<file path="config.mk">
export PLATFORM = ihp-sg13g2
export DESIGN_NAME = leb128_reader
export DESIGN_NICKNAME = d
export VERILOG_FILES = /design/src/rtl/leb128_reader.sv
export SDC_FILE = /design/constraint.sdc
export NUM_CORES = 1
export LEC_CHECK = 0
export BUFFER_PORTS_ARGS = -buffer_cell sg13g2_buf_2
export CAP_MARGIN = 5
export CORE_MARGIN = 20
export CORE_UTILIZATION = 45
export CTS_BUF_LIST = sg13g2_buf_16
export DETAILED_ROUTE_END_ITERATION = 16
export GPL_TIMING_DRIVEN = 0
export PLACE_DENSITY = 0.74
export SYNTH_ARGS = -nofsm -noshare
export SYNTH_HDL_FRONTEND = slang
export SYNTH_SLANG_ARGS = --single-unit
</file>
<file path="constraint.sdc">
create_clock -name clk -period 2 [get_ports clk]
set_input_delay 0 -clock clk [delete_from_list [all_inputs] [get_ports clk]]
set_output_delay 0 -clock clk [all_outputs]
set_load 0.01 [all_outputs]
</file>
<file path="src/rtl/leb128_reader.sv">
//==============================================================================
// leb128_reader - ROM byte fetch and 32-bit u/sLEB128 decoder with a one-byte cache. Rev 1.0
//==============================================================================
`default_nettype none

module leb128_reader #(
  parameter int TIMEOUT = 15
) (
  input  logic        clk,
  input  logic        rst,
  input  logic        start,
  input  logic [31:0] start_addr,
  input  logic        signed_mode,
  output logic        busy,
  output logic        done,
  output logic [31:0] value,
  output logic [2:0]  byte_count,
  output logic [31:0] next_addr,
  output logic        error,
  output logic [31:0] rom_addr,
  output logic        rom_read_en,
  input  logic [7:0]  rom_data,
  input  logic        rom_ready
);

  localparam int TW = $clog2(TIMEOUT + 1);

  typedef enum logic [1:0] {
    IDLE  = 2'd0,
    FETCH = 2'd1,
    DONE  = 2'd2
  } state_t;

  state_t        state;
  logic [31:0]   cur_addr;
  logic [31:0]   acc;
  logic [2:0]    count;
  logic [TW-1:0] tcnt;
  logic          sgn;
  logic          cache_valid;
  logic [31:0]   cache_addr;
  logic [7:0]    cache_data;

  logic          hit;
  logic          take;
  logic [7:0]    byte_in;
  logic [2:0]    count_next;
  logic [5:0]    shamt;
  logic [5:0]    shamt_next;
  logic [31:0]   acc_next;
  logic [31:0]   ext_mask;
  logic [31:0]   addr_next;

  assign hit        = (state == FETCH) && cache_valid && (cache_addr == cur_addr);
  assign take       = hit || ((state == FETCH) && rom_ready);
  assign byte_in    = hit ? cache_data : rom_data;
  assign count_next = count + 3'd1;
  // 7*n computed as 8*n - n to stay in a 6-bit shift amount
  assign shamt      = ({3'b000, count} << 3) - {3'b000, count};
  assign shamt_next = ({3'b000, count_next} << 3) - {3'b000, count_next};
  assign acc_next   = acc | ({25'd0, byte_in[6:0]} << shamt);
  assign ext_mask   = (sgn && byte_in[6] && (shamt_next < 6'd32)) ?
                      (32'hFFFF_FFFF << shamt_next) : 32'd0;
  assign addr_next  = cur_addr + 32'd1;

  assign rom_read_en = (state == FETCH) && !hit;
  assign rom_addr    = cur_addr;

  always_ff @(posedge clk) begin
    if (rst) begin
      state       <= IDLE;
      cur_addr    <= 32'd0;
      acc         <= 32'd0;
      count       <= 3'd0;
      tcnt        <= '0;
      sgn         <= 1'b0;
      cache_valid <= 1'b0;
      cache_addr  <= 32'd0;
      cache_data  <= 8'd0;
      busy        <= 1'b0;
      done        <= 1'b0;
      value       <= 32'd0;
      byte_count  <= 3'd0;
      next_addr   <= 32'd0;
      error       <= 1'b0;
    end else begin
      done <= 1'b0;
      case (state)
        IDLE: begin
          if (start) begin
            cur_addr <= start_addr;
            sgn      <= signed_mode;
            acc      <= 32'd0;
            count    <= 3'd0;
            tcnt     <= '0;
            error    <= 1'b0;
            busy     <= 1'b1;
            state    <= FETCH;
          end
        end
        FETCH: begin
          if (take) begin
            acc      <= acc_next;
            count    <= count_next;
            cur_addr <= addr_next;
            tcnt     <= '0;
            if (!hit) begin
              cache_valid <= 1'b1;
              cache_addr  <= cur_addr;
              cache_data  <= rom_data;
            end
            if (!byte_in[7]) begin
              value      <= acc_next | ext_mask;
              byte_count <= count_next;
              next_addr  <= addr_next;
              error      <= 1'b0;
              done       <= 1'b1;
              busy       <= 1'b0;
              state      <= DONE;
            end else if (count_next == 3'd5) begin
              value      <= acc_next;
              byte_count <= count_next;
              next_addr  <= addr_next;
              error      <= 1'b1;
              done       <= 1'b1;
              busy       <= 1'b0;
              state      <= DONE;
            end
          end else if (tcnt == TW'(TIMEOUT)) begin
            value      <= acc;
            byte_count <= count;
            next_addr  <= cur_addr;
            error      <= 1'b1;
            done       <= 1'b1;
            busy       <= 1'b0;
            state      <= DONE;
          end else begin
            tcnt <= tcnt + 1'b1;
          end
        end
        DONE:    state <= IDLE;
        default: state <= IDLE;
      endcase
    end
  end

endmodule

`default_nettype wire

</file>
Yosys cells after proc, flatten, opt, wreduce, memory -nomap -nowiden:

Index checks and enable logic that the tools add are counted.

* $add $sub $neg: 5
* $lt $le $gt $ge: 1
* equal/unequal tests: 10
* shifts and indexed selects: 2
* multiplexer cells: 49
* bitwise operators: 4
* reductions and logical operators: 20

Operator list (number)
* 2-to-1 mux 32 bit: 13
* case mux 32 bit (2 select lines): 2
* OR 32 bit: 2
* adder 32 x 1 -> 32 bit, second input constant: 1
* equality test 32 bit: 1
* left shift 32 x 6 -> 32 bit, first input constant: 1
* left shift 7 x 6 -> 32 bit: 1
* 2-to-1 mux 3 bit: 6
* AND reduction 3 bit: 5
* 2-to-1 mux 1 bit: 14
* 2-to-1 mux 4 bit: 3
* subtractor 6 x 3 -> 6 bit: 2
* 2-to-1 mux 2 bit: 5
* 2-to-1 mux 8 bit: 1
* case mux 4 bit (2 select lines): 1
* logical AND 1 bit: 6
* less-than comparator 6 bit, second input constant: 1
* inequality test 3 x 2 -> 1 bit, second input constant: 2
* case mux 3 bit (2 select lines): 1
* adder 4 x 1 -> 4 bit, second input constant: 1
* equality test 4 bit, second input constant: 1
* inequality test 2 bit, second input constant: 2
* inequality test 4 x 3 -> 1 bit, second input constant: 1
* case mux 1 bit (2 select lines): 2
* other kinds (13): 16

* bits in registers: 185
* input bits: 45
* output and inout bits: 103

Logic depth before layout (Yosys ltp):

* depth after elaboration: 10
* depth in mapped cells: 14
* depth with buffers taken out: 10

Least setup slack after synthesis:

No wires, ideal clock.

* kind: register -> register
* from: register cur_addr[12] (netlist: rom_addr[12])
* to: register value[17]
* setup time: 0.119 ns
* arrival: 1.726 ns
* data required time: 1.881 ns
* setup slack: 0.154 ns
* cell stages (with the launch flop): 14
* path buffers: 4
* period minus slack after synthesis: 1.846 ns
* cells stage by stage: dfrbpq_1 > buf_8 > xor2_1 > nor4_1 > and4_1 > nand4_1 > buf_4 > mux2_1 > a221oi_1 > buf_8 > buf_16 > o21ai_1 > nor3_2 > nor2_1

* word-level cells in the longest chain between the ends: 9

RTL lines
* start: declaration: line 35 `logic [31:0] cur_addr;`
* start signal: assignment: line 91 `cur_addr <= start_addr;`
* start signal: assignment: line 105 `cur_addr <= addr_next;`
* equality test 32 bit (*): line 54 `assign hit = (state == FETCH) && cache_valid && (cache_addr == cur_addr);`
* logical AND 1 bit (*): line 54
* branches (longest 7 deep; another with left shift 7 x 6 -> 32 bit)
* end signal: assignment: line 113 `value <= acc_next | ext_mask;`
* end signal: assignment: line 121 `value <= acc_next;`
* end: declaration: line 16 `output logic [31:0] value,`

Mark *: on every way between the ends. The select of a mux whose other input is x is not followed.
A chain may end at the register's enable or synchronous reset.

Final worst setup path:

* from: register cur_addr[24] (netlist: rom_addr[24])
* to: output port rom_addr[24]

RTL lines
* end: declaration: line 20 `output logic [31:0] rom_addr,`

No word-level cell between the ends.

==> results.yml <==
sta:
  maxSlewHeadroom_pct: 84.5
  fin_ws_ps: -316
  fin_worst_skew_ps: 9.13
  min_period_over_period_pct: 116
  tightest_slew_ps: 388
  maxSlewViolCount: 0
  max_freq_mhz: 432
  finalHoldViolCount: 0
  setup_violations: 165
  drv_fanout: 1
  fin_setup_tns_ps: -29780
  whs_ps: 31.5
  fin_crit_ps: 2320
  rsz0062_at_grt: "yes"
cells_and_area:
  area_growth_pct: 43.7
  layout_common_cells: "193 x buf_1, 185 x tiehi, 178 x buf_2, 174 x nor2_1, 173 x dfrbpq_1"
  nFillCells: 1935
  num_antenna_cells: 0
  mostFrequentLayoutCell: "buf_1"
  nNetsFinal: 1884
  drive_above_1_share_pct: 24.9
placed_design:
  portBuffers: 146
  hpwl_um: 42900
  routabilityCongestion: 0.527
global_routing:
  grt_pass1_wl_um: 85000
  overflow: 0
  grt_pass1_vias: 11089
  grt_antenna_before_repair: 0
  grtUsageTotal_pct: 12.3
  grt_max_degree: 17
synth:
  syn_area_sq_um: 19300
  yosys_warnings: 1
  seq_area_frac_synth_pct: 46.9
  syn_inst: 1254
  ys_seq_elements: 185
  synth_cell_types: 36
  synth_flop_cell: "dfrbpq_1"
  avgSynthCellArea_sq_um: 15.4
power:
  p_leak_nw: 1150
  ir_drop_uv: 7730
  powerDensity_nw_per_um2: 424
route:
  viasPerCell: 6.39
  routed-via-count: 11780
  drt_iter0_markers: 1033
  wl_um: 60600
  routedWlPerCell_um: 32.9
  postRouteAntennaNets: 0
  firstDrtPassIters: 5
  drc_errors: 0
floorplan:
  tap_cells: 0
  start_util_pct: 45.8
  fp.dieH_um: 247
  fp.dieW_um: 247
  placeableCoreArea_sq_um: 42200
  rows: 54
  io_pins: 148
  die-area_sq_um: 61100
clock_network:
  clk_latency_ps: 290
  cts_buffers: 49
  cts_sinks: 185
  cts_buffer_depth: 3
  htreeDepth: 5
  cts_tree: "done"
  path_clk_slew_ps: 20
  ctsRootBufferMaster: "buf_16"
run_status:
  violations: "max-fanout violations, negative setup slack"
  outcome: "complete, but fails checks"
setup_path:
  critPathMaxFanout: 2
  cp-end-kind: "primary output"
  crit_type: "reg2out"
  crit_path_start_kind: "flop"
  arrival_ps: 2320
  required_ps: 2000
worst_hold_path:
  hp-class: "in2reg"
flow_run:
  cap_viol_max_count: 0
-- Yosys cell counts (11+ instances only) --
master	count	area [sq um]
nor2_1	203	1470
dfrbpq_1	185	9060
nand2_1	146	1060
a21oi_1	131	1190
o21ai_1	72	653
nor3_1	70	635
buf_1	68	494
a22oi_1	44	477
xnor2_1	34	494
nand3_1	33	299
a21o_1	32	406
buf_2	32	290
xor2_1	31	450
inv_1	29	158
and2_1	20	181
buf_8	15	354
buf_4	14	203
nand2b_1	13	118
nand4_1	12	131
mux2_1	11	200
-- final cells by class --
cell class,count,area [sq um],area share [%]
clock buffer,49,2220,8.00
tie,185,1340,4.83
clock inverter,7,38.1,0.137
multi-input combinational,909,9270,33.4
buffer,117,1560,5.61
inverter,29,160,0.575
sequential,185,9080,32.7
timing repair buffer,363,4100,14.8
-- worst paths after layout --
kind	cells after the start	endpoint	slack [ps]	from
max reg2reg	17	value[7]$_SDFFE_PP0P_	-290	rom_addr[1]$_SDFFE_PP0P_
max	26	rom_addr[24]	-320	rom_addr[24]$_SDFFE_PP0P_
min	4	rom_addr[28]$_SDFFE_PP0P_	30	start_addr[28]
min reg2reg	2	acc[27]$_SDFFE_PP0P_	280	acc[27]$_SDFFE_PP0P_
-- registers in the layout, summed over array words and instances (netlist names) --
register,flops
count,3
tcnt,4
value,32
state,2
next_addr,32
done,1
cache_data,8
acc,32
busy,1
sgn,1
cache_addr,32
cache_valid,1
byte_count,3
rom_addr,32
error,1
-- layer usage --
layer	track usage [%]	wire, um
Metal2	29.5	27500
Metal5	0	90
Metal4	1.28	6610
Metal3	19.8	26400
-- cells by family (layout without fill, tap and decap cells) --
logic type      after synthesis  after routing  share of synthesized area [%]
simple gates                539            539                           23.0
compound gates              286            286                           14.6
flops                       185            185                           46.9
buf+inv                     159            565                           7.99
xor+xnor                     65             65                           4.88
mux                          19             19                           2.61
other cells                   1            185                         0.0375
-- report_power, final --
group / internal, mW / switching [mW]
Combinational: 0.627 / 0.839
Sequential: 5.21 / 0.0664
Clock: 3.56 / 1.46
-- stage by stage --
step	power, mW	cell area [sq um]	setup slack (ps)	utilization, %	std cells
3_5_place_dp	6.41	22600	-1180	53.5	1666
4_1_cts	11.6	26600	-158	63.1	1796
3_3_place_gp	6.34	22000	-470	52.1	1584
5_1_grt	12.0	27800	-444	65.8	1844
6_report	11.8	27800	-316	65.8	1844
2_1_floorplan	5.97	20700	154	-	1438
-- repair_timing --
action / in CTS / in global routing
resized for setup: 198 / 123
setup endpoints to repair: 185 / 179
setup buffers: 79 / 63
hold buffers: 11 / 0
endpoints found under the hold margin: 10 / 0
pin swaps: 67 / 74
-- worst max-delay path, stage by stage, from the launching register on --
cell,delay [ps]
dfrbpq_2,190
buf_1,70
buf_1,60
buf_1,70
buf_1,80
buf_1,80
buf_1,70
buf_1,70
buf_1,70
buf_1,70
buf_1,70
buf_1,60
buf_1,70
buf_1,60
buf_1,70
buf_1,60
buf_1,60
buf_1,70
buf_1,70
buf_1,80
buf_1,70
buf_1,70
buf_1,70
buf_1,70
buf_1,70
buf_1,80
buf_2,90
(Power assumes the default switching activity.)
